This run uses the ASAP7 PDK with modified .lib files. The gates' delay, capacitance and power values were changed, so the results differ from those of the original ASAP7. The other PDK files (.lef, .gds, wire RC) are unchanged.

**src/rtl/prom_xfer_pkg.sv**
```systemverilog
// prom_xfer_pkg: shared state encoding and widths for the PROM-to-FIFO parameter transfer
package prom_xfer_pkg;

    typedef enum logic [2:0] {
        IDLE    = 3'd0,
        REQ     = 3'd1,
        WAIT_DV = 3'd2,
        WRITE   = 3'd3,
        STALL   = 3'd4,
        DONE    = 3'd5
    } xfer_state_e;

    localparam int WORD_W   = 16;
    localparam int CRC_WRDS = 2;

endpackage

```
**src/rtl/prom_param_xfer.sv**
```systemverilog
// prom_param_xfer: copies one parameter block from the serial-PROM read port into the slow parameter FIFO
module prom_param_xfer
    import prom_xfer_pkg::*;
#(
    parameter logic [8:0]  MAX_WRDS  = 9'd34,
    parameter logic [15:0] BASE_ADDR = 16'h0000,
    parameter logic [7:0]  TMO_CYC   = 8'd255
) (
    input  logic              CLK,
    input  logic              RST_N,
    input  logic              AL_PROM2FF,
    input  logic              CRC,
    output logic              PROM_RD_REQ,
    output logic [15:0]       PROM_ADDR,
    input  logic [WORD_W-1:0] PROM_DATA,
    input  logic              PROM_DV,
    output logic              FF_WE,
    output logic [WORD_W-1:0] FF_DIN,
    input  logic              FF_FULL,
    output logic              XFER_DONE,
    output logic              XFER_ERR,
    output logic [5:0]        XFER_CNT,
    output logic [2:0]        XFER_STATE
);

    localparam logic [5:0] MAX6 = MAX_WRDS[5:0];

    xfer_state_e state, nxt;
    logic        start_pend, start;
    logic [5:0]  n_wrds, cnt_nxt;
    logic [7:0]  tmo, tmo_nxt;

    assign start      = state == IDLE && (start_pend || AL_PROM2FF);
    assign XFER_STATE = state;

    always_comb begin
        nxt     = state;
        cnt_nxt = XFER_CNT;
        tmo_nxt = tmo;
        case (state)
            IDLE: if (start) begin
                nxt     = REQ;
                cnt_nxt = '0;
                tmo_nxt = '0;
            end
            REQ: begin
                nxt     = WAIT_DV;
                tmo_nxt = '0;
            end
            WAIT_DV: begin
                tmo_nxt = tmo + 8'd1;
                nxt     = PROM_DV ? (FF_FULL ? STALL : WRITE) : (tmo_nxt == TMO_CYC ? DONE : WAIT_DV);
            end
            STALL: nxt = FF_FULL ? STALL : WRITE;
            WRITE: begin
                cnt_nxt = XFER_CNT == 6'd63 ? XFER_CNT : XFER_CNT + 6'd1;
                nxt     = cnt_nxt == n_wrds ? DONE : REQ;
            end
            DONE: nxt = IDLE;
            default: nxt = IDLE;
        endcase
    end

    // Strobes and address are registered from the next state so they line up exactly with REQ/WRITE.
    always_ff @(posedge CLK or negedge RST_N) begin
        if (!RST_N) begin
            state       <= IDLE;
            start_pend  <= 1'b1;
            n_wrds      <= MAX6;
            tmo         <= '0;
            XFER_CNT    <= '0;
            XFER_DONE   <= 1'b0;
            XFER_ERR    <= 1'b0;
            PROM_RD_REQ <= 1'b0;
            PROM_ADDR   <= BASE_ADDR;
            FF_WE       <= 1'b0;
            FF_DIN      <= '0;
        end else begin
            state       <= nxt;
            tmo         <= tmo_nxt;
            XFER_CNT    <= cnt_nxt;
            start_pend  <= start ? 1'b0 : (AL_PROM2FF && state == DONE) ? 1'b1 : start_pend;
            n_wrds      <= start ? (CRC ? MAX6 + 6'(CRC_WRDS) : MAX6) : n_wrds;
            PROM_RD_REQ <= nxt == REQ;
            PROM_ADDR   <= nxt == REQ ? BASE_ADDR + {10'd0, cnt_nxt} : PROM_ADDR;
            FF_WE       <= nxt == WRITE;
            FF_DIN      <= (state == WAIT_DV && PROM_DV) ? PROM_DATA : FF_DIN;
            XFER_DONE   <= nxt == DONE ? 1'b1 : start ? 1'b0 : XFER_DONE;
            XFER_ERR    <= (state == WAIT_DV && nxt == DONE) ? 1'b1 : start ? 1'b0 : XFER_ERR;
        end
    end

endmodule
```
**config.mk**
```make
export PLATFORM = asap7
export DESIGN_NAME = prom_param_xfer
export DESIGN_NICKNAME = d
export VERILOG_FILES = /design/src/rtl/prom_xfer_pkg.sv /design/src/rtl/prom_param_xfer.sv
export SDC_FILE = /design/constraint.sdc
export NUM_CORES = 1
export LEC_CHECK = 0
export ABC_AREA = 1
export BUFFER_PORTS_ARGS = -buffer_cell BUFx4_ASAP7_75t_R
export CAP_MARGIN = 10
export CORE_UTILIZATION = 55
export CORNER = TC
export CTS_CLUSTER_DIAMETER = 30
export DETAILED_ROUTE_END_ITERATION = 16
export PLACE_DENSITY_LB_ADDON = 0.1
export SETUP_SLACK_MARGIN = 30.0
export SLEW_MARGIN = 15
export SYNTH_ARGS = -nofsm -noshare
export SYNTH_HDL_FRONTEND = slang
export SYNTH_SLANG_ARGS = --single-unit
export TC_NLDM_LIB_FILES = /design/modified/asap7sc7p5t_AO_RVT_TT_nldm_211120.lib /design/modified/asap7sc7p5t_INVBUF_RVT_TT_nldm_220122.lib /design/modified/asap7sc7p5t_OA_RVT_TT_nldm_211120.lib /design/modified/asap7sc7p5t_SIMPLE_RVT_TT_nldm_211120.lib /design/modified/asap7sc7p5t_SEQ_RVT_TT_nldm_220123.lib
```
**constraint.sdc**
```tcl
# times in ps, capacitances in fF
create_clock -name CLK -period 500 [get_ports CLK]
set_input_delay 50 -clock CLK [delete_from_list [all_inputs] [get_ports CLK]]
set_output_delay 50 -clock CLK [all_outputs]
set_load 3 [all_outputs]
```
**asap7_excerpts/config.mk**
```make
# From asap7/config.mk (excerpt)
# A value set with ?= is a default, which the design's own settings replace.
export DONT_USE_CELLS          = *x1p*_ASAP7* *xp*_ASAP7*
export DONT_USE_CELLS          += SDF* ICG*
export MIN_ROUTING_LAYER       ?= M2
export MIN_CLK_ROUTING_LAYER   ?= M4
export MAX_ROUTING_LAYER       ?= M7
```
**asap7_excerpts/tech.lef**
```lef
# From asap7/lef/asap7_tech_1x_201209.lef (excerpt)
LAYER M1
  TYPE ROUTING ;
  DIRECTION VERTICAL ;
  PITCH 0.036 ;
  WIDTH 0.018 ;
END M1
LAYER M2
  TYPE ROUTING ;
  DIRECTION HORIZONTAL ;
  WIDTH 0.018 ;
  PITCH 0.045 0.036 ;
END M2
LAYER M3
  TYPE ROUTING ;
  DIRECTION VERTICAL ;
  PITCH 0.036 ;
  WIDTH 0.018 ;
END M3
LAYER M4
  TYPE ROUTING ;
  DIRECTION HORIZONTAL ;
  PITCH 0.048 ;
  WIDTH 0.024 ;
END M4
LAYER M5
  TYPE ROUTING ;
  DIRECTION VERTICAL ;
  PITCH 0.048 ;
  WIDTH 0.024 ;
END M5
LAYER M6
  TYPE ROUTING ;
  DIRECTION HORIZONTAL ;
  PITCH 0.064 ;
  WIDTH 0.032 ;
END M6
LAYER M7
  TYPE ROUTING ;
  DIRECTION VERTICAL ;
  PITCH 0.064 ;
  WIDTH 0.032 ;
  TYPE ROUTING ;
  DIRECTION VERTICAL ;
END M7
# From asap7/lef/asap7sc7p5t_28_R_1x_220121a.lef (excerpt)
SITE asap7sc7p5t
  CLASS CORE ;
  SIZE 0.054 BY 0.270 ;
END asap7sc7p5t
```
**asap7_excerpts/setRC.tcl**
```tcl
# From asap7/setRC.tcl (excerpt)
# kohm/um and fF/um, for estimates until the routed wires are extracted.
set_layer_rc -layer M2 -resistance 4.62311E-02 -capacitance 1.84542E-01
set_layer_rc -layer M3 -resistance 3.63251E-02 -capacitance 1.53955E-01
set_layer_rc -layer M4 -resistance 2.03083E-02 -capacitance 1.89434E-01
set_layer_rc -layer M5 -resistance 1.93005E-02 -capacitance 1.71593E-01
set_layer_rc -layer M6 -resistance 1.18619E-02 -capacitance 1.76146E-01
set_layer_rc -layer M7 -resistance 1.25311E-02 -capacitance 1.47030E-01
set_wire_rc -signal -resistance 3.23151E-02 -capacitance 1.73323E-01
set_wire_rc -clock -resistance 5.13971E-02 -capacitance 1.44549E-01
```
**asap7_excerpts/modified/cells.lib**
```liberty
/* modified .lib (not the original values) */
/* An excerpt, not the whole library; the values are the modified ones that the flow read. Cells:
   for some kinds of gate, the type with the most total area after synthesis of the first run. Some
   cells of the worst setup path after synthesis of the first run are included. Some of that path's
   arcs have their delay table, with only the index points near the path's slews and loads. The
   other tables are samples, cut to their first index points. All files have the units and
   conditions of the first. Everything else is left out. */
/* /design/modified/asap7sc7p5t_AO_RVT_TT_nldm_211120.lib (modified) */
library (asap7sc7p5t_AO_RVT_TT_nldm_211120) {
  delay_model : table_lookup;
  capacitive_load_unit (1,ff);
  leakage_power_unit : "1pW";
  time_unit : "1ps";
  voltage_unit : "1V";
  nom_voltage : 0.7;
  lu_table_template (delay_template_7x7_x1) {
    variable_1 : input_net_transition;
    variable_2 : total_output_net_capacitance;
  }
  cell (AO21x1_ASAP7_75t_R) {
    area : 0.08748;
    leakage_power () {
      value : 138.32;
    }
    pin (Y) {
      direction : output;
      function : "(A1 * A2) + (B)";
      timing () {
        related_pin : "A1";
        timing_sense : positive_unate;
        timing_type : combinational;
        cell_rise (delay_template_7x7_x1) {
          index_1 ("5, 10, 20");
          index_2 ("0.72, 1.44, 2.88");
          values ( \
            "11.6117, 13.8907, 18.032", \
            "12.3832, 14.6612, 18.7987", \
            "13.8005, 16.0809, 20.2268" \
          );
        }
      }
    }
    pin (A1) {
      direction : input;
      capacitance : 0.66167;
    }
    pin (A2) {
      direction : input;
      capacitance : 0.678324;
    }
    pin (B) {
      direction : input;
      capacitance : 0.679177;
    }
  }
}
/* /design/modified/asap7sc7p5t_INVBUF_RVT_TT_nldm_220122.lib (modified) */
library (asap7sc7p5t_INVBUF_RVT_TT_nldm_211120) {
  lu_table_template (delay_template_7x7_x1) {
    variable_1 : input_net_transition;
    variable_2 : total_output_net_capacitance;
  }
  power_lut_template (power_template_7x7_x1) {
    variable_1 : input_transition_time;
    variable_2 : total_output_net_capacitance;
  }
  cell (BUFx2_ASAP7_75t_R) {
    area : 0.0729;
    leakage_power () {
      value : 181.447;
    }
    pin (Y) {
      direction : output;
      function : "A";
      timing () {
        related_pin : "A";
        timing_sense : positive_unate;
        timing_type : combinational;
        cell_rise (delay_template_7x7_x1) {
          index_1 ("5, 10");
          index_2 ("1.44, 2.88");
          values ( \
            "10.4549, 12.5018", \
            "11.5523, 13.5562" \
          );
        }
      }
    }
    pin (A) {
      direction : input;
      capacitance : 0.619764;
    }
  }
  cell (INVx1_ASAP7_75t_R) {
    area : 0.04374;
    leakage_power () {
      value : 46.5545;
    }
    pin (Y) {
      direction : output;
      function : "!A";
      internal_power () {
        related_pin : "A";
        rise_power (power_template_7x7_x1) {
          index_1 ("5, 10, 20");
          index_2 ("0.72, 1.44, 2.88");
          values ( \
            "0.132518, 0.135985, 0.138328", \
            "0.126698, 0.129969, 0.130971", \
            "0.124658, 0.126726, 0.130836" \
          );
        }
      }
    }
    pin (A) {
      direction : input;
      capacitance : 0.51454;
    }
  }
  cell (INVx5_ASAP7_75t_R) {
    area : 0.10206;
    pin (Y) {
      direction : output;
      function : "!A";
      timing () {
        related_pin : "A";
        timing_sense : negative_unate;
        timing_type : combinational;
        cell_rise (delay_template_7x7_x1) {
          index_1 ("10, 20, 40");
          index_2 ("5.76, 11.52");
          values ( \
            "6.28318, 9.10986", \
            "8.31564, 11.4008", \
            "11.2328, 15.4152" \
          );
        }
      }
    }
    pin (A) {
      direction : input;
      capacitance : 2.41322;
    }
  }
}
/* /design/modified/asap7sc7p5t_OA_RVT_TT_nldm_211120.lib (modified) */
library (asap7sc7p5t_OA_RVT_TT_nldm_211120) {
  lu_table_template (delay_template_7x7_x1) {
    variable_1 : input_net_transition;
    variable_2 : total_output_net_capacitance;
  }
  cell (OAI22x1_ASAP7_75t_R) {
    area : 0.1458;
    leakage_power () {
      value : 105.566;
    }
    pin (Y) {
      direction : output;
      function : "(!A1 * !A2) + (!B1 * !B2)";
      timing () {
        related_pin : "A1";
        timing_sense : negative_unate;
        timing_type : combinational;
        cell_rise (delay_template_7x7_x1) {
          index_1 ("5, 10");
          index_2 ("0.72, 1.44");
          values ( \
            "7.94956, 10.2253", \
            "8.90859, 11.1911" \
          );
        }
      }
    }
    pin (A1) {
      direction : input;
      capacitance : 1.01676;
    }
    pin (A2) {
      direction : input;
      capacitance : 1.14779;
    }
    pin (B1) {
      direction : input;
      capacitance : 0.929811;
    }
    pin (B2) {
      direction : input;
      capacitance : 1.0657;
    }
  }
}
/* /design/modified/asap7sc7p5t_SIMPLE_RVT_TT_nldm_211120.lib (modified) */
library (asap7sc7p5t_SIMPLE_RVT_TT_nldm_211120) {
  lu_table_template (delay_template_7x7_x1) {
    variable_1 : input_net_transition;
    variable_2 : total_output_net_capacitance;
  }
  power_lut_template (power_template_7x7_x1) {
    variable_1 : input_transition_time;
    variable_2 : total_output_net_capacitance;
  }
  cell (AND2x2_ASAP7_75t_R) {
    area : 0.08748;
    leakage_power () {
      value : 142.297;
    }
    pin (Y) {
      direction : output;
      function : "(A * B)";
      timing () {
        related_pin : "A";
        timing_sense : positive_unate;
        timing_type : combinational;
        cell_rise (delay_template_7x7_x1) {
          index_1 ("5, 10, 20");
          index_2 ("1.44, 2.88, 5.76");
          values ( \
            "19.8178, 23.4722, 29.8214", \
            "21.0531, 24.6965, 31.0701", \
            "23.4076, 27.0447, 33.402" \
          );
        }
      }
    }
    pin (A) {
      direction : input;
      capacitance : 0.550992;
    }
    pin (B) {
      direction : input;
      capacitance : 0.600007;
    }
  }
  cell (NAND2x1_ASAP7_75t_R) {
    area : 0.08748;
    pin (Y) {
      direction : output;
      function : "(!A) + (!B)";
      timing () {
        related_pin : "B";
        timing_sense : negative_unate;
        timing_type : combinational;
        cell_rise (delay_template_7x7_x1) {
          index_1 ("10, 20");
          index_2 ("5.76, 11.52");
          values ( \
            "24.7797, 43.2473", \
            "27.6618, 46.2403" \
          );
        }
      }
    }
    pin (A) {
      direction : input;
      capacitance : 1.0793;
    }
    pin (B) {
      direction : input;
      capacitance : 1.07946;
    }
  }
  cell (NAND2x2_ASAP7_75t_R) {
    area : 0.1458;
    leakage_power () {
      value : 111.307;
    }
    pin (Y) {
      direction : output;
      function : "(!A) + (!B)";
    }
    pin (A) {
      direction : input;
      capacitance : 2.09503;
    }
    pin (B) {
      direction : input;
      capacitance : 2.22308;
    }
  }
  cell (NOR2x1_ASAP7_75t_R) {
    area : 0.08748;
    leakage_power () {
      value : 97.6547;
    }
    pin (Y) {
      direction : output;
      function : "(!A * !B)";
      internal_power () {
        related_pin : "B";
        rise_power (power_template_7x7_x1) {
          index_1 ("5, 10, 20");
          index_2 ("0.72, 1.44");
          values ( \
            "0.248608, 0.253481", \
            "0.240727, 0.248224", \
            "0.235315, 0.23931" \
          );
        }
      }
    }
    pin (A) {
      direction : input;
      capacitance : 0.921251;
    }
    pin (B) {
      direction : input;
      capacitance : 0.935806;
    }
  }
  cell (NOR3x2_ASAP7_75t_R) {
    area : 0.2916;
    pin (Y) {
      direction : output;
      function : "(!A * !B * !C)";
      timing () {
        related_pin : "B";
        timing_sense : negative_unate;
        timing_type : combinational;
        cell_fall (delay_template_7x7_x1) {
          index_1 ("5, 10, 20");
          index_2 ("5.76, 11.52, 23.04");
          values ( \
            "11.0307, 16.8553, 28.3906", \
            "12.0352, 17.9006, 29.4345", \
            "14.1251, 19.9672, 31.5432" \
          );
        }
      }
    }
    pin (A) {
      direction : input;
      capacitance : 2.44982;
    }
    pin (B) {
      direction : input;
      capacitance : 2.39581;
    }
    pin (C) {
      direction : input;
      capacitance : 2.2101;
    }
  }
  cell (OR2x2_ASAP7_75t_R) {
    area : 0.08748;
    leakage_power () {
      value : 115.643;
    }
    pin (Y) {
      direction : output;
      function : "(A) + (B)";
      timing () {
        related_pin : "A";
        timing_sense : positive_unate;
        timing_type : combinational;
        cell_fall (delay_template_7x7_x1) {
          index_1 ("5, 10, 20");
          index_2 ("1.44, 2.88");
          values ( \
            "19.0993, 21.9149", \
            "20.2265, 23.0338", \
            "22.3609, 25.1699" \
          );
        }
      }
    }
    pin (A) {
      direction : input;
      capacitance : 0.46618;
    }
    pin (B) {
      direction : input;
      capacitance : 0.479103;
    }
  }
  cell (TIEHIx1_ASAP7_75t_R) {
    area : 0.04374;
    leakage_power () {
      value : 1.09604;
    }
    pin (H) {
      direction : output;
      function : "1";
    }
  }
  cell (XOR2x2_ASAP7_75t_R) {
    area : 0.16038;
    leakage_power () {
      value : 296.726;
    }
    pin (Y) {
      direction : output;
      function : "(A * !B) + (!A * B)";
      timing () {
        related_pin : "A";
        timing_sense : positive_unate;
        timing_type : combinational;
        when : "!B";
        cell_rise (delay_template_7x7_x1) {
          index_1 ("5, 10");
          index_2 ("1.44, 2.88, 5.76");
          values ( \
            "12.9905, 15.1936, 18.9694", \
            "13.6708, 15.8724, 19.6481" \
          );
        }
      }
    }
    pin (A) {
      direction : input;
      capacitance : 0.856378;
    }
    pin (B) {
      direction : input;
      capacitance : 0.903989;
    }
  }
}
/* /design/modified/asap7sc7p5t_SEQ_RVT_TT_nldm_220123.lib (modified) */
library (asap7sc7p5t_SEQ_RVT_TT_nldm_220123) {
  lu_table_template (delay_template_7x7) {
    variable_1 : input_net_transition;
    variable_2 : total_output_net_capacitance;
  }
  power_lut_template (passive_power_template_7x1) {
    variable_1 : input_transition_time;
  }
  cell (DFFASRHQNx1_ASAP7_75t_R) {
    area : 0.37908;
    leakage_power () {
      value : 323.182;
    }
    pin (QN) {
      direction : output;
      function : "IQN";
      timing () {
        related_pin : "CLK";
        timing_sense : non_unate;
        timing_type : rising_edge;
        cell_rise (delay_template_7x7) {
          index_1 ("5, 10");
          index_2 ("5.76, 11.52, 23.04");
          values ( \
            "79.1087, 103.387, 149.391", \
            "80.8384, 105.117, 151.12" \
          );
        }
      }
    }
    pin (CLK) {
      direction : input;
      capacitance : 0.481415;
      internal_power () {
        when : "(!D * !RESETN * !SETN * !QN)";
        rise_power (passive_power_template_7x1) {
          index_1 ("5, 10");
          values ( \
            "0.269684, 0.266749" \
          );
        }
      }
    }
    pin (D) {
      direction : input;
      capacitance : 0.584146;
    }
    pin (RESETN) {
      direction : input;
      capacitance : 0.769382;
    }
    pin (SETN) {
      direction : input;
      capacitance : 1.12263;
    }
    ff (IQN,IQNN) {
      clear : "!SETN";
      clocked_on : "CLK";
      next_state : "!D";
      preset : "!RESETN";
    }
  }
}
```
(results with the modified .lib)
# Cells and area after synthesis of the first run, for the excerpt's cell types
[synth_cells_by_type] cell="DFFASRHQNx1" n=46 total_area_um2=17.438
[synth_cells_by_type] cell="NOR2x1" n=42 total_area_um2=3.674
[synth_cells_by_type] cell="INVx1" n=62 total_area_um2=2.712
[synth_cells_by_type] cell="AO21x1" n=23 total_area_um2=2.012
[synth_cells_by_type] cell="BUFx2" n=15 total_area_um2=1.094
[synth_cells_by_type] cell="XOR2x2" n=6 total_area_um2=0.962
[synth_cells_by_type] cell="OAI22x1" n=5 total_area_um2=0.729
[synth_cells_by_type] cell="NOR3x2" n=2 total_area_um2=0.583
[synth_cells_by_type] cell="NAND2x2" n=3 total_area_um2=0.437
[synth_cells_by_type] cell="NAND2x1" n=4 total_area_um2=0.350
[synth_cells_by_type] cell="AND2x2" n=2 total_area_um2=0.175
[synth_cells_by_type] cell="INVx5" n=1 total_area_um2=0.102
[synth_cells_by_type] cell="OR2x2" n=1 total_area_um2=0.087
[synth_cells_by_type] cell="TIEHIx1" n=1 total_area_um2=0.044
[synth_cells_by_type] cell="other types (18)" n=62 total_area_um2=7.932
[synth_cells_by_type] cell="all cells" n=275 total_area_um2=38.331

# Worst setup path after synthesis of the first run, arc by arc
# Ideal clock, no wire load.
[synth_path_start] path_kind="reg2reg" launch_clk_at_ps=0.0
[synth_arcs] cell="DFFASRHQNx1" pins="CLK -> QN" edges="rise -> rise" input_transition_ps=0.0 fanout=5 load_cap_fF=7.09 arc_delay_ps=83.0 out_arrival_ps=83.0
[synth_arcs] cell="NOR2x1" pins="A -> Y" edges="rise -> fall" input_transition_ps=74.2 fanout=1 load_cap_fF=1.08 arc_delay_ps=15.8 out_arrival_ps=98.8
[synth_arcs] cell="NAND2x1" pins="B -> Y" edges="fall -> rise" input_transition_ps=16.1 fanout=6 load_cap_fF=6.28 arc_delay_ps=28.2 out_arrival_ps=127.0
[synth_arcs] cell="NAND2x2" pins="A -> Y" edges="rise -> fall" input_transition_ps=49.9 fanout=5 load_cap_fF=4.03 arc_delay_ps=15.8 out_arrival_ps=142.8
[synth_arcs] cell="OR2x2" pins="A -> Y" edges="fall -> fall" input_transition_ps=17.3 fanout=1 load_cap_fF=1.78 arc_delay_ps=22.5 out_arrival_ps=165.3
[synth_arcs] cell="NOR2x2" pins="A -> Y" edges="fall -> rise" input_transition_ps=10.1 fanout=2 load_cap_fF=2.82 arc_delay_ps=8.4 out_arrival_ps=173.6
[synth_arcs] cell="NOR3x2" pins="B -> Y" edges="rise -> fall" input_transition_ps=11.8 fanout=7 load_cap_fF=10.36 arc_delay_ps=17.1 out_arrival_ps=190.7
[synth_arcs] cell="INVx5" pins="A -> Y" edges="fall -> rise" input_transition_ps=28.2 fanout=8 load_cap_fF=8.66 arc_delay_ps=11.3 out_arrival_ps=202.0
[synth_arcs] cell="NOR3x1" pins="B -> Y" edges="rise -> fall" input_transition_ps=13.5 fanout=1 load_cap_fF=1.88 arc_delay_ps=10.6 out_arrival_ps=212.6
[synth_arcs] cell="NOR2x2" pins="B -> Y" edges="fall -> rise" input_transition_ps=15.6 fanout=1 load_cap_fF=0.58 arc_delay_ps=5.7 out_arrival_ps=218.3
[synth_path_end] arrival_time_ps=218.3 required_time_ps=481.6 slack_ps=263.4

(results with the modified .lib)
==> metrics.log, run 1 <==
[metrics] post-synthesis instance area: 38.3 um^2
[metrics] data arrival at the endpoint of the critical path: 306 ps
[metrics] crit-path leading delay family: simple AND/OR/NAND/NOR gates
[metrics] Total Routed Length: 627 um
[metrics] sequential group share of total power: 0.297
[metrics] number of iterations in the first detailed-routing pass: 3
[metrics] top-area cell type share of the netlist area: 0.455
[metrics] starting DRC count in detailed routing: 32
[metrics] Static Leakage: 35.3 nW
[metrics] Placed Cells: 429
[metrics] buffer and inverter count on the worst path: 1
[metrics] maximum buffer depth of the clock tree: 2
[metrics] most common cell after layout, fill and taps aside: INVx1_ASAP7_75t_R
[metrics] Reg2Reg Launch Point: XFER_STATE[2]$_DFF_PN0_
[metrics] total power draw: 625 uW
[metrics] Initial Util: 0.569
[metrics] count of instances resized after the clock tree is built: 0
[metrics] type of element launching the critical path: flop
[metrics] number of distinct library cell variants in the gate-level netlist after synthesis: 32
[metrics] CTS tree: done
[metrics] max-capacitance violation count: 0
[metrics] proportion of layout cells with a drive suffix above 1: 0.268
[metrics] post-CTS setup buffer count: 0
[metrics] mean instance size in the synthesized netlist: 0.139 um^2
[metrics] largest cells by area after synthesis: DFFASRHQNx1_ASAP7_75t_R 45%, NOR2x1_ASAP7_75t_R 9.6%, INVx1_ASAP7_75t_R 7.1%, NOR3x1_ASAP7_75t_R 5.9%, AO21x1_ASAP7_75t_R 5.2%
[metrics] y dimension of the die: 10.3 um
[metrics] result of the run: complete, no violations
[metrics] overall via count from detail_route: 2444
[metrics] number of pins with negative max-slew slack in the final report: 0
[metrics] clock tree root buffer cell: BUFx2_ASAP7_75t_R
[metrics] slew margin rel.: 0.674
[metrics] Antenna Nets Post-Route: 0
[metrics] worst-case register-to-register setup slack: 213 ps
[metrics] via count of the first global-routing pass: 2415
[metrics] RePlAce Congestion: 0.538
[metrics] synthesis warning total: 1
[metrics] ordered cell list for the critical path: NAND2x2 -> NOR3x2 -> AO21x2 -> OR2x2 -> NOR2x2 -> NOR3x2 -> INVx5 -> NOR3x1 -> NOR2x2
[metrics] remaining design rule violation count: 0
[metrics] kind of capture point of the worst setup path: flop
[metrics] slowest library cell on the worst path: DFFASRHQNx1_ASAP7_75t_R
[metrics] non-filler instance count after layout: 437
[metrics] DIE AREA: 107 um^2
[metrics] Worst IR Drop VDD: 3.28 mV
[metrics] number of H-tree branching levels: 2
[metrics] count of mapped cells out of synthesis: 275
[metrics] delay contributed by the slowest stage of the critical path: 97 ps
[metrics] floorplan row count: 30
[metrics] TritonCTS buffer count: 5
[metrics] HPWL reported at the end of detailed placement: 510 um
[metrics] wire length of the first global-routing pass: 1.09 mm
[metrics] sequential fraction of the synthesis area: 0.455
[metrics] Net Sw Frac: 0.407
[metrics] area growth from synthesis to final layout: 24.3%
[metrics] average wire per standard cell: 1.43 um
[metrics] power per unit of standard cell area: 13100 nW/um^2
[metrics] fin nets: 398
[metrics] Core Area: 67.4 um^2
[metrics] total track usage: 0.0771
[metrics] finished layout cell area: 47.6 um^2
[metrics] Period minus WS final: 287 ps
[metrics] vias per inst: 5.59
[metrics] highest fanout seen on the critical path: 33
[metrics] sinks on the clock net: 46
[metrics] synthesis-stage register bit count: 46
[metrics] x dimension of the die: 10.3 um
[metrics] insertion delay to the later sink of the worst-skew pair: 35 ps
[metrics] internal power: 371 uW
[metrics] pin count of the biggest net entering global routing: 47
[metrics] final number of hold-violating endpoints: 0
[metrics] final setup fails: 0
[metrics] quantity of hold-fixing buffers added after cts: 0
[metrics] commonest cells after routing, fill and taps aside: 62 x INVx1_ASAP7_75t_R, 56 x BUFx4_ASAP7_75t_R, 46 x DFFASRHQNx1_ASAP7_75t_R, 46 x TIEHIx1_ASAP7_75t_R, 42 x NOR2x1_ASAP7_75t_R
[metrics] Critical Path RT: 519 ps
[metrics] clock network power share: 0.098
[metrics] proportion of power drawn by combinational gates: 0.604
[metrics] worst slack, placed: 212 ps
[metrics] reported net switching power: 254 uW
[metrics] final antenna diode count: 0
[metrics] I/O pin cnt: 67
[metrics] clock input transition at the sequential cells of the worst setup and hold paths: 27 ps
[metrics] CP startpoint: XFER_STATE[2]$_DFF_PN0_
[metrics] classification of the worst-slack hold path: input pin to async pin
[metrics] total gr overflow: 0
[metrics] post-route fraction of the period consumed by the critical path: 0.574
[metrics] Critical Setup Path Class: flop to flop
[metrics] library cell with the largest summed area after synthesis: DFFASRHQNx1_ASAP7_75t_R
[metrics] setup repair after global routing missed its margin: no
[metrics] transition at the pin with the smallest max-transition slack: 104 ps
[metrics] fin worst setup slack: 213 ps
[metrics] total negative setup slack: 0 ps
[metrics] number of buffers inserted by port buffering: 56
[metrics] peak clock frequency supported by timing: 3.48 GHz
[metrics] clock tree skew after final layout: 4.79 ps
[metrics] Placed Area: 46.9 um^2
==> final cells by class <==
type | instances | area (um^2)
tie cells | 56 | 2.45
well taps | 60 | 1.75
fillers | 375 | 19.7
clock inverters | 2 | 0.175
multi-input cells | 144 | 16.4
inverters | 67 | 3.12
repair buffers | 56 | 5.72
flip-flops and latches | 46 | 17.4
clock buffers | 6 | 0.539
==> state kept, by name (all words and copies together) (netlist names) <==
signal	cells
n_wrds	2
FF_DIN	16
PROM_ADDR	6
tmo	8
XFER_ERR	1
XFER_DONE	1
PROM_RD_REQ	1
start_pend	1
FF_WE	1
XFER_STATE	3
XFER_CNT	6
==> final timing paths <==
check,end,depth (start not counted)
max,PROM_ADDR[4]$_DFFE_PN0P_,9
min,FF_DIN[5]$_DFFE_PN0P_,1
max reg2reg,PROM_ADDR[4]$_DFFE_PN0P_,9
min reg2reg,XFER_ERR$_DFFE_PN0P_,3
max in group asynchronous,n_wrds[1]$_DFFE_PN1P_,1
min in group CLK,FF_DIN[11]$_DFFE_PN0P_,2
==> Yosys cell counts <==
master / count
AND2x2_ASAP7_75t_R: 2
AND3x1_ASAP7_75t_R: 2
AO21x1_ASAP7_75t_R: 23
AO21x2_ASAP7_75t_R: 1
AO22x1_ASAP7_75t_R: 2
AOI21x1_ASAP7_75t_R: 13
AOI22x1_ASAP7_75t_R: 1
BUFx2_ASAP7_75t_R: 15
BUFx6f_ASAP7_75t_R: 1
DFFASRHQNx1_ASAP7_75t_R: 46
INVx1_ASAP7_75t_R: 62
INVx2_ASAP7_75t_R: 1
INVx3_ASAP7_75t_R: 1
INVx4_ASAP7_75t_R: 2
INVx5_ASAP7_75t_R: 1
NAND2x1_ASAP7_75t_R: 4
NAND2x2_ASAP7_75t_R: 3
NAND3x1_ASAP7_75t_R: 1
NOR2x1_ASAP7_75t_R: 42
NOR2x2_ASAP7_75t_R: 9
NOR3x1_ASAP7_75t_R: 14
NOR3x2_ASAP7_75t_R: 2
OA211x2_ASAP7_75t_R: 2
OA21x2_ASAP7_75t_R: 4
OAI21x1_ASAP7_75t_R: 4
OAI22x1_ASAP7_75t_R: 5
OR2x2_ASAP7_75t_R: 1
OR3x1_ASAP7_75t_R: 1
TIEHIx1_ASAP7_75t_R: 1
TIELOx1_ASAP7_75t_R: 1
XNOR2x2_ASAP7_75t_R: 2
XOR2x2_ASAP7_75t_R: 6
==> cells by family (layout without fill, tap and decap cells) <==
family,after synthesis,in the layout,synth area share
buffers and inverters,83,131,0.114
and+or+nand+nor,81,81,0.242
AOI/OAI and AO/OA,55,55,0.153
DFF,46,46,0.455
xor gates and xnor gates,8,8,0.0335
other,2,56,0.00228
==> metrics by stage <==
stage	util	hold WS, ps
after CTS	0.707	12.9
after detailed placement	0.697	55.2
after global routing	0.707	9.51
final	0.707	8.36
after floorplan	-	23.3
after global placement	0.697	56.2
==> power by group through the flow <==
| stage | combinational (mW) | sequential, mW | clock, mW |
|---|---|---|---|
| 5_1_grt | 0.395 | 0.189 | 0.0653 |
| 2_1_floorplan | 0.286 | 0.183 | 0 |
| 3_3_place_gp | 0.377 | 0.188 | 0 |
| 4_1_cts | 0.381 | 0.186 | 0.0628 |
| 3_5_place_dp | 0.380 | 0.188 | 0 |
| 6_report | 0.377 | 0.186 | 0.0613 |
==> per-layer routing <==
metal / up-vias / wire (um) / track usage
M6: 0 / 0 / 0
M1: 968 / - / -
M5: 0 / 27 / 0.0267
M3: 156 / 279 / 0.137
M7: - / 0 / 0
M4: 34 / 78 / 0.0361
M2: 1286 / 241 / 0.183
(Power assumes the default switching activity.)
==> inputs of run 2 (changes only) <==
==> constraint.sdc (replaced) <==
# times in ps, capacitances in fF
create_clock -name CLK -period 300 [get_ports CLK]
set_input_delay 30 -clock CLK [delete_from_list [all_inputs] [get_ports CLK]]
set_output_delay 30 -clock CLK [all_outputs]
set_load 3 [all_outputs]
(results with the modified .lib)
==> run 2 against run 1 <==
Effect of this change: first-iteration DRC count up 120%; sequential share of layout area down 0.24 points; die area unchanged; critical path type unchanged; largest cell class unchanged.
==> metrics.log, run 2 (same netlist as run 1, synthesis figures left out) <==
[metrics] total power draw: 1.05 mW (+67%)
[metrics] average wire per standard cell: 1.46 um (+1.8%)
[metrics] maximum buffer depth of the clock tree: 2 (unchanged)
[metrics] final setup fails: 0 (unchanged)
[metrics] Core Area: 67.4 um^2 (unchanged)
[metrics] vias per inst: 5.62 (+0.43%)
[metrics] footprint of the multi-input gates: 16.4 um^2 (unchanged)
[metrics] HPWL reported at the end of detailed placement: 524 um (+2.8%)
[metrics] power per unit of standard cell area: 21800 nW/um^2 (+66%)
[metrics] area growth from synthesis to final layout: 25.1%
[metrics] clock tree root buffer cell: BUFx2_ASAP7_75t_R
[metrics] total negative setup slack: 0 ps (unchanged)
[metrics] number of buffers inserted by port buffering: 56 (unchanged)
[metrics] sinks on the clock net: 46 (unchanged)
[metrics] classification of the worst-slack hold path: input pin to flop
[metrics] commonest cells after routing, fill and taps aside: 62 x INVx1_ASAP7_75t_R, 56 x BUFx4_ASAP7_75t_R, 46 x DFFASRHQNx1_ASAP7_75t_R, 46 x TIEHIx1_ASAP7_75t_R, 42 x NOR2x1_ASAP7_75t_R
[metrics] total track usage: 0.0774 (+0.000319)
[metrics] clock tree skew after final layout: 4.75 ps (-0.0338 ps)
[metrics] post-route fraction of the period consumed by the critical path: 0.821 (+0.247)
[metrics] Largest register FFs: 16 (unchanged)
[metrics] Placed Area: 47.2 um^2 (+0.56%)
[metrics] total M4 wirelength after detailed routing: 83 um (+6.4%)
[metrics] number of H-tree branching levels: 2 (unchanged)
[metrics] RePlAce Congestion: 0.580 (+7.8%)
[metrics] Reg with most FFs: FF_DIN
[metrics] worst-case register-to-register setup slack: 54 ps (-159 ps)
[metrics] kind of capture point of the worst setup path: flop
[metrics] CTS tree: done
[metrics] setup repair after global routing missed its margin: no
[metrics] Initial Util: 0.569 (unchanged)
[metrics] result of the run: complete, no violations
[metrics] I/O pin cnt: 67 (unchanged)
[metrics] Antenna Nets Post-Route: 0 (unchanged)
[metrics] data arrival at the endpoint of the critical path: 266 ps (-40 ps)
[metrics] post-CTS setup buffer count: 0 (unchanged)
[metrics] final number of hold-violating endpoints: 0 (unchanged)
[metrics] largest registers: FF_DIN (16), tmo (8)
[metrics] DIE AREA: 107 um^2 (unchanged)
[metrics] Worst IR Drop VDD: 4.56 mV (+39%)
[metrics] fin worst setup slack: 53.6 ps (-159 ps)
[metrics] register area: 17.4 um^2 (unchanged)
[metrics] Total Routed Length: 644 um (+2.7%)
[metrics] type of element launching the critical path: flop
[metrics] Critical Path RT: 320 ps (-199 ps)
[metrics] max-capacitance violation count: 0 (unchanged)
[metrics] total gr overflow: 0 (unchanged)
[metrics] pin count of the biggest net entering global routing: 47 (unchanged)
[metrics] finished layout cell area: 48.0 um^2 (+0.67%)
[metrics] TritonCTS buffer count: 5 (unchanged)
[metrics] peak clock frequency supported by timing: 4.06 GHz (+17%)
[metrics] clock input transition at the sequential cells of the worst setup and hold paths: 25 ps (-2 ps)
[metrics] number of pins with negative max-slew slack in the final report: 0 (unchanged)
[metrics] via count of the first global-routing pass: 2318 (-4.0%)
[metrics] wire length of the first global-routing pass: 1.07 mm (-1.1%)
[metrics] fin nets: 403 (+1.3%)
[metrics] total of fill cells in the finished design: 372 (-0.80%)
[metrics] highest fanout seen on the critical path: 8 (-76%)
[metrics] proportion of layout cells with a drive suffix above 1: 0.276 (+0.00769)
[metrics] number of iterations in the first detailed-routing pass: 3 (unchanged)
[metrics] starting DRC count in detailed routing: 70 (+120%)
[metrics] count of instances resized after the clock tree is built: 0 (unchanged)
[metrics] most common cell after layout, fill and taps aside: INVx1_ASAP7_75t_R
[metrics] final antenna diode count: 0 (unchanged)
[metrics] Critical Setup Path Class: flop to flop
[metrics] total routed wire length on the M2 layer: 227 um (-5.8%)
[metrics] Static Leakage: 36.0 nW (+2.0%)
[metrics] y dimension of the die: 10.3 um (unchanged)
[metrics] Period minus WS final: 246 ps (-40.7 ps)
[metrics] worst slack, placed: 56.5 ps (-155 ps)
[metrics] x dimension of the die: 10.3 um (unchanged)
[metrics] sum of M3 wire segment lengths after detailed routing: 306 um (+9.7%)
[metrics] slew margin rel.: 0.736 (+0.0623)
[metrics] floorplan row count: 30 (unchanged)
[metrics] overall via count from detail_route: 2477 (+1.4%)
[metrics] insertion delay to the later sink of the worst-skew pair: 35 ps (about the same)
[metrics] transition at the pin with the smallest max-transition slack: 84.4 ps (-19.9 ps)
[metrics] remaining design rule violation count: 0 (unchanged)
-- run 2: cell count changes in the layout (fill, tap and decap cells not counted) --
| cell | change |
|---|---|
| BUFx3_ASAP7_75t_R | +3 |
| BUFx2_ASAP7_75t_R | +2 |
| INVx4_ASAP7_75t_R | -1 |
-- run 2: path summary, 6_finish.rpt --
path / cells past startpoint / start / end
min in group asynchronous: 3 / RST_N / FF_DIN[6]$_DFFE_PN0P_
worst min-delay path: 2 / PROM_DATA[4] / FF_DIN[4]$_DFFE_PN0P_
max in group asynchronous: 3 / RST_N / start_pend$_DFFE_PN1P_
worst max-delay path: 10 / XFER_CNT[0]$_DFF_PN0_ / XFER_STATE[2]$_DFF_PN0_
worst max register to register: 10 / XFER_CNT[0]$_DFF_PN0_ / XFER_STATE[2]$_DFF_PN0_
worst min register to register: 1 / XFER_DONE$_DFFE_PN0P_ / XFER_DONE$_DFFE_PN0P_
-- run 2: power by group --
group | switching (mW) | internal, mW | total [mW] | leakage [nW]
clock network | 0.0582 | 0.0402 | 0.0985 | 0.864
logic | 0.319 | 0.327 | 0.646 | 26.8
registers | 0.0447 | 0.256 | 0.301 | 8.33
-- run 2: critical path: stages (launching register included) --
cell,delay (ps)
DFFASRHQNx1_ASAP7_75t_R,84
NOR3x1_ASAP7_75t_R,23
INVx2_ASAP7_75t_R,9
NOR3x1_ASAP7_75t_R,12
NOR2x1_ASAP7_75t_R,11
XOR2x2_ASAP7_75t_R,21
XOR2x2_ASAP7_75t_R,15
NOR2x1_ASAP7_75t_R,9
NOR2x2_ASAP7_75t_R,15
INVx4_ASAP7_75t_R,13
OA21x2_ASAP7_75t_R,17
-- run 2: metal layers --
layer | share of wire | global-route usage | vias to the layer above
M7 | 0 | 0 | -
M6 | 0 | 0 | 0
M2 | 0.35 | 0.176 | 1324
M5 | 0.040 | 0.0271 | 0
M1 | - | - | 977
M3 | 0.48 | 0.143 | 140
M4 | 0.13 | 0.0368 | 36
-- run 2: timing repair --
action	4_1_cts	5_1_grt
endpoints found under the setup margin	0	0
hold buffers	1	1
endpoints found under the hold margin	44	1
-- run 2: area by class of cell --
type / count / area share
multi-input cells: 144 / 0.343
repair buffers: 61 / 0.128
clock inverters: 1 / 0.00182
clock buffers: 6 / 0.0112
tie cells: 56 / 0.0511
well taps: 60 / 0.0365
inverters: 67 / 0.0651
flip-flops and latches: 46 / 0.364
-- run 2: metrics by stage --
| stage | std cells | util | hold WS [ps] |
|---|---|---|---|
| detailed placement | 432 | 0.700 | 37.4 |
| finish | 441 | 0.712 | 4.91 |
| global route | 441 | 0.712 | 1.07 |
| CTS | 440 | 0.711 | 3.16 |
| floorplan | 329 | - | 3.33 |
| global placement | 432 | 0.700 | 36.6 |
==> inputs of run 3 (changes only) <==
--- a/config.mk
+++ b/config.mk
@@ -8,7 +8,7 @@
 export ABC_AREA = 1
 export BUFFER_PORTS_ARGS = -buffer_cell BUFx4_ASAP7_75t_R
 export CAP_MARGIN = 10
-export CORE_UTILIZATION = 55
+export CORE_UTILIZATION = 50
 export CORNER = TC
 export CTS_CLUSTER_DIAMETER = 30
 export DETAILED_ROUTE_END_ITERATION = 16
==> constraint.sdc (replaced) <==
# times in ps, capacitances in fF
create_clock -name CLK -period 210 [get_ports CLK]
set_input_delay 21 -clock CLK [delete_from_list [all_inputs] [get_ports CLK]]
set_output_delay 21 -clock CLK [all_outputs]
set_load 3 [all_outputs]
(results with the modified .lib)
==> run 3 against run 2 <==
Effect of this change: setup slack worse by 56 ps; register-to-register slack got worse by 56 ps; critical endpoint is now PROM_ADDR[1]$_DFFE_PN0P_; clock-buffer cell count down 1; flip-flop and latch count unchanged; first-iteration DRC count is 40% lower; non-clock buffer count grew 66; total power rose by 61%; utilization rose by 1.8 points; die area up 8.0%; critical path depth up 2; worst hold slack got worse by 0.47 ps; the flow now finishes with violations (setup timing); combinational power is 75% higher; highest routed layer unchanged.
==> metrics.log, run 3 (same netlist as run 1, synthesis figures left out) <==
[metrics] pin count of the biggest net entering global routing: 45 (-4.3%)
[metrics] Total Routed Length: 732 um (+14%)
[metrics] violated checks: setup timing
[metrics] proportion of layout cells with a drive suffix above 1: 0.429 (+0.153)
[metrics] final core utilization: 0.730 (+0.0179)
[metrics] sum of M3 wire segment lengths after detailed routing: 357 um (+17%)
[metrics] setup repair after global routing missed its margin: yes
[metrics] number of buffers inserted by port buffering: 56 (unchanged)
[metrics] Initial Util: 0.510 (-0.0588)
[metrics] average wire per standard cell: 1.43 um (-2.1%)
[metrics] power per unit of standard cell area: 30600 nW/um^2 (+40%)
[metrics] number of iterations in the first detailed-routing pass: 3 (unchanged)
[metrics] total gr overflow: 0 (unchanged)
[metrics] total of fill cells in the finished design: 419 (+13%)
[metrics] buffer and inverter count on the worst path: 2 (unchanged)
[metrics] final number of hold-violating endpoints: 0 (unchanged)
[metrics] Reg with most FFs: FF_DIN
[metrics] total M4 wirelength after detailed routing: 74 um (-11%)
[metrics] clock input transition at the sequential cells of the worst setup and hold paths: 27 ps (+2 ps)
[metrics] commonest cells after routing, fill and taps aside: 56 x BUFx4_ASAP7_75t_R, 52 x INVx1_ASAP7_75t_R, 46 x DFFASRHQNx1_ASAP7_75t_R, 46 x TIEHIx1_ASAP7_75t_R, 42 x BUFx3_ASAP7_75t_R
[metrics] total routed wire length on the M2 layer: 274 um (+21%)
[metrics] CTS tree: done
[metrics] maximum buffer depth of the clock tree: 2 (unchanged)
[metrics] total power draw: 1.68 mW (+61%)
[metrics] highest fanout seen on the critical path: 4 (-4)
[metrics] Levels on crit path: 12 (+2)
[metrics] I/O pin cnt: 67 (unchanged)
[metrics] number of H-tree branching levels: 2 (unchanged)
[metrics] largest registers: FF_DIN (16), tmo (8)
[metrics] DIE AREA: 116 um^2 (+8.0%)
[metrics] Reg2Reg Launch Point: XFER_CNT[1]$_DFF_PN0_
[metrics] ordered cell list for the critical path: NOR3x1 -> BUFx3 -> XOR2x2 -> NOR2x2 -> NAND2x1 -> NOR2x1 -> NAND2x1 -> NOR2x2 -> NOR2x2 -> BUFx6f -> AOI21x1 -> NOR2x2
[metrics] critical register-to-register path endpoint: PROM_ADDR[1]$_DFFE_PN0P_
[metrics] final setup fails: 6 (+6)
[metrics] via count of the first global-routing pass: 2645 (+14%)
[metrics] overall via count from detail_route: 2770 (+12%)
[metrics] classification of the worst-slack hold path: input pin to flop
[metrics] area growth from synthesis to final layout: 43.0%
[metrics] total negative setup slack: -6.49 ps (-6.49 ps)
[metrics] peak clock frequency supported by timing: 4.72 GHz (+16%)
[metrics] CP startpoint: XFER_CNT[1]$_DFF_PN0_
[metrics] max-capacitance violation count: 0 (unchanged)
[metrics] Critical Path Sink: PROM_ADDR[1]$_DFFE_PN0P_
[metrics] slew margin rel.: 0.573 (-0.163)
[metrics] Worst IR Drop VDD: 8.10 mV (+78%)
[metrics] fin nets: 469 (+16%)
[metrics] slowest library cell on the worst path: DFFASRHQNx1_ASAP7_75t_R
[metrics] final antenna diode count: 0 (unchanged)
[metrics] x dimension of the die: 10.8 um (+3.9%)
[metrics] RePlAce Congestion: 0.553 (-4.7%)
[metrics] kind of capture point of the worst setup path: flop
[metrics] worst-case register-to-register setup slack: -2 ps (-56 ps)
[metrics] Static Leakage: 50.7 nW (+41%)
[metrics] result of the run: complete, but fails checks
[metrics] HPWL reported at the end of detailed placement: 531 um (+1.4%)
[metrics] insertion delay to the later sink of the worst-skew pair: 35 ps (about the same)
[metrics] worst hold slack: 4.45 ps (-0.467 ps)
[metrics] clock tree skew after final layout: 3.96 ps (-0.792 ps)
[metrics] crit-path leading delay family: simple AND/OR/NAND/NOR gates
[metrics] type of element launching the critical path: flop
[metrics] wire length of the first global-routing pass: 1.19 mm (+11%)
[metrics] total track usage: 0.0822 (+0.00478)
[metrics] starting DRC count in detailed routing: 42 (-40%)
[metrics] vias per inst: 5.41 (-3.7%)
[metrics] fin worst setup slack: -2.03 ps (-55.7 ps)
[metrics] transition at the pin with the smallest max-transition slack: 137 ps (+52.3 ps)
[metrics] data arrival at the endpoint of the critical path: 231 ps (-35 ps)
[metrics] cell mode on critical path: NOR2x2_ASAP7_75t_R
[metrics] number of pins with negative max-slew slack in the final report: 0 (unchanged)
[metrics] remaining design rule violation count: 0 (unchanged)
[metrics] Period minus WS final: 212 ps (-34.3 ps)
[metrics] Antenna Nets Post-Route: 0 (unchanged)
[metrics] y dimension of the die: 10.8 um (+3.9%)
[metrics] highest layer used for signal routing: M5
[metrics] TritonCTS buffer count: 5 (unchanged)
[metrics] clock tree root buffer cell: BUFx2_ASAP7_75t_R
[metrics] Largest register FFs: 16 (unchanged)
[metrics] post-route fraction of the period consumed by the critical path: 1.01 (+0.188)
[metrics] delay contributed by the slowest stage of the critical path: 66 ps (-17 ps)
[metrics] Critical Setup Path Class: flop to flop
[metrics] Core Area: 75.1 um^2 (+12%)
[metrics] Critical Path RT: 229 ps (-91 ps)
[metrics] sinks on the clock net: 46 (unchanged)
[metrics] floorplan row count: 32 (+6.7%)
[metrics] most common cell after layout, fill and taps aside: BUFx4_ASAP7_75t_R
[metrics] FF-to-FF path depth: 12 (+2)
## run 3: cell count changes in the layout (fill, tap and decap cells not counted), sizes merged
cell / before / now
INV: 68 / 70
BUF: 67 / 132
## run 3: through the flow
stage	instances	cell area [um^2]	setup WS [ps]
finish	512	54.8	-2.03
global route	512	54.8	-7.94
floorplan	329	40.9	-24.0
CTS	503	53.7	-1.36
global placement	463	50.1	4.12
detailed placement	463	50.1	2.02
## run 3: worst min-delay path by stage
stage | start | to | depth (start not counted)
6_report | PROM_DATA[6] | FF_DIN[6]$_DFFE_PN0P_ | 3
2_1_floorplan | RST_N | n_wrds[1]$_DFFE_PN1P_ | 0
3_3_place_gp | RST_N | PROM_RD_REQ$_DFF_PN0_ | 1
4_1_cts | PROM_DATA[6] | FF_DIN[6]$_DFFE_PN0P_ | 3
5_1_grt | PROM_DATA[6] | FF_DIN[6]$_DFFE_PN0P_ | 3
3_5_place_dp | RST_N | PROM_ADDR[4]$_DFFE_PN0P_ | 1
## run 3: metal layers
metal	global-route usage	vias to the layer above
M1	-	1109
M2	0.184	1488
M3	0.161	140
M4	0.0352	33
M5	0.0239	0
M6	0	0
M7	0	-
## run 3: worst reg2reg max path, stage by stage, from the launching register on
cell and delay [ps]:
DFFASRHQNx1_ASAP7_75t_R 66, NOR3x1_ASAP7_75t_R 15, BUFx3_ASAP7_75t_R 14, XOR2x2_ASAP7_75t_R 20
NOR2x2_ASAP7_75t_R 7, NAND2x1_ASAP7_75t_R 9, NOR2x1_ASAP7_75t_R 7, NAND2x1_ASAP7_75t_R 12
NOR2x2_ASAP7_75t_R 8, NOR2x2_ASAP7_75t_R 10, BUFx6f_ASAP7_75t_R 13, AOI21x1_ASAP7_75t_R 9
NOR2x2_ASAP7_75t_R 6
## run 3: where the power goes
| group | internal [mW] | total [mW] | switching, mW |
|---|---|---|---|
| Sequential | 0.365 | 0.418 | 0.0532 |
| Combinational | 0.613 | 1.13 | 0.519 |
| Clock | 0.0403 | 0.127 | 0.0868 |
| Total | 1.02 | 1.68 | 0.659 |
## run 3: final cells by class
| class | instances | area (um^2) | area share |
|---|---|---|---|
| tie | 56 | 2.45 | 0.0447 |
| clock inverter | 3 | 0.233 | 0.00426 |
| clock buffer | 5 | 0.365 | 0.00665 |
| tap | 64 | 1.87 | 0.0340 |
| inverter | 67 | 3.27 | 0.0596 |
| multi-input combinational | 144 | 17.1 | 0.312 |
| sequential | 46 | 17.4 | 0.318 |
| timing repair buffer | 127 | 12.1 | 0.220 |
## run 3: what timing repair did
action / in CTS / in global routing
hold endpoints to repair: 62 / 0
hold buffers: 21 / 0
setup buffers: 11 / 9
setup endpoints to repair: 22 / 39
pin swaps: 16 / 6
resized for setup: 8 / 11
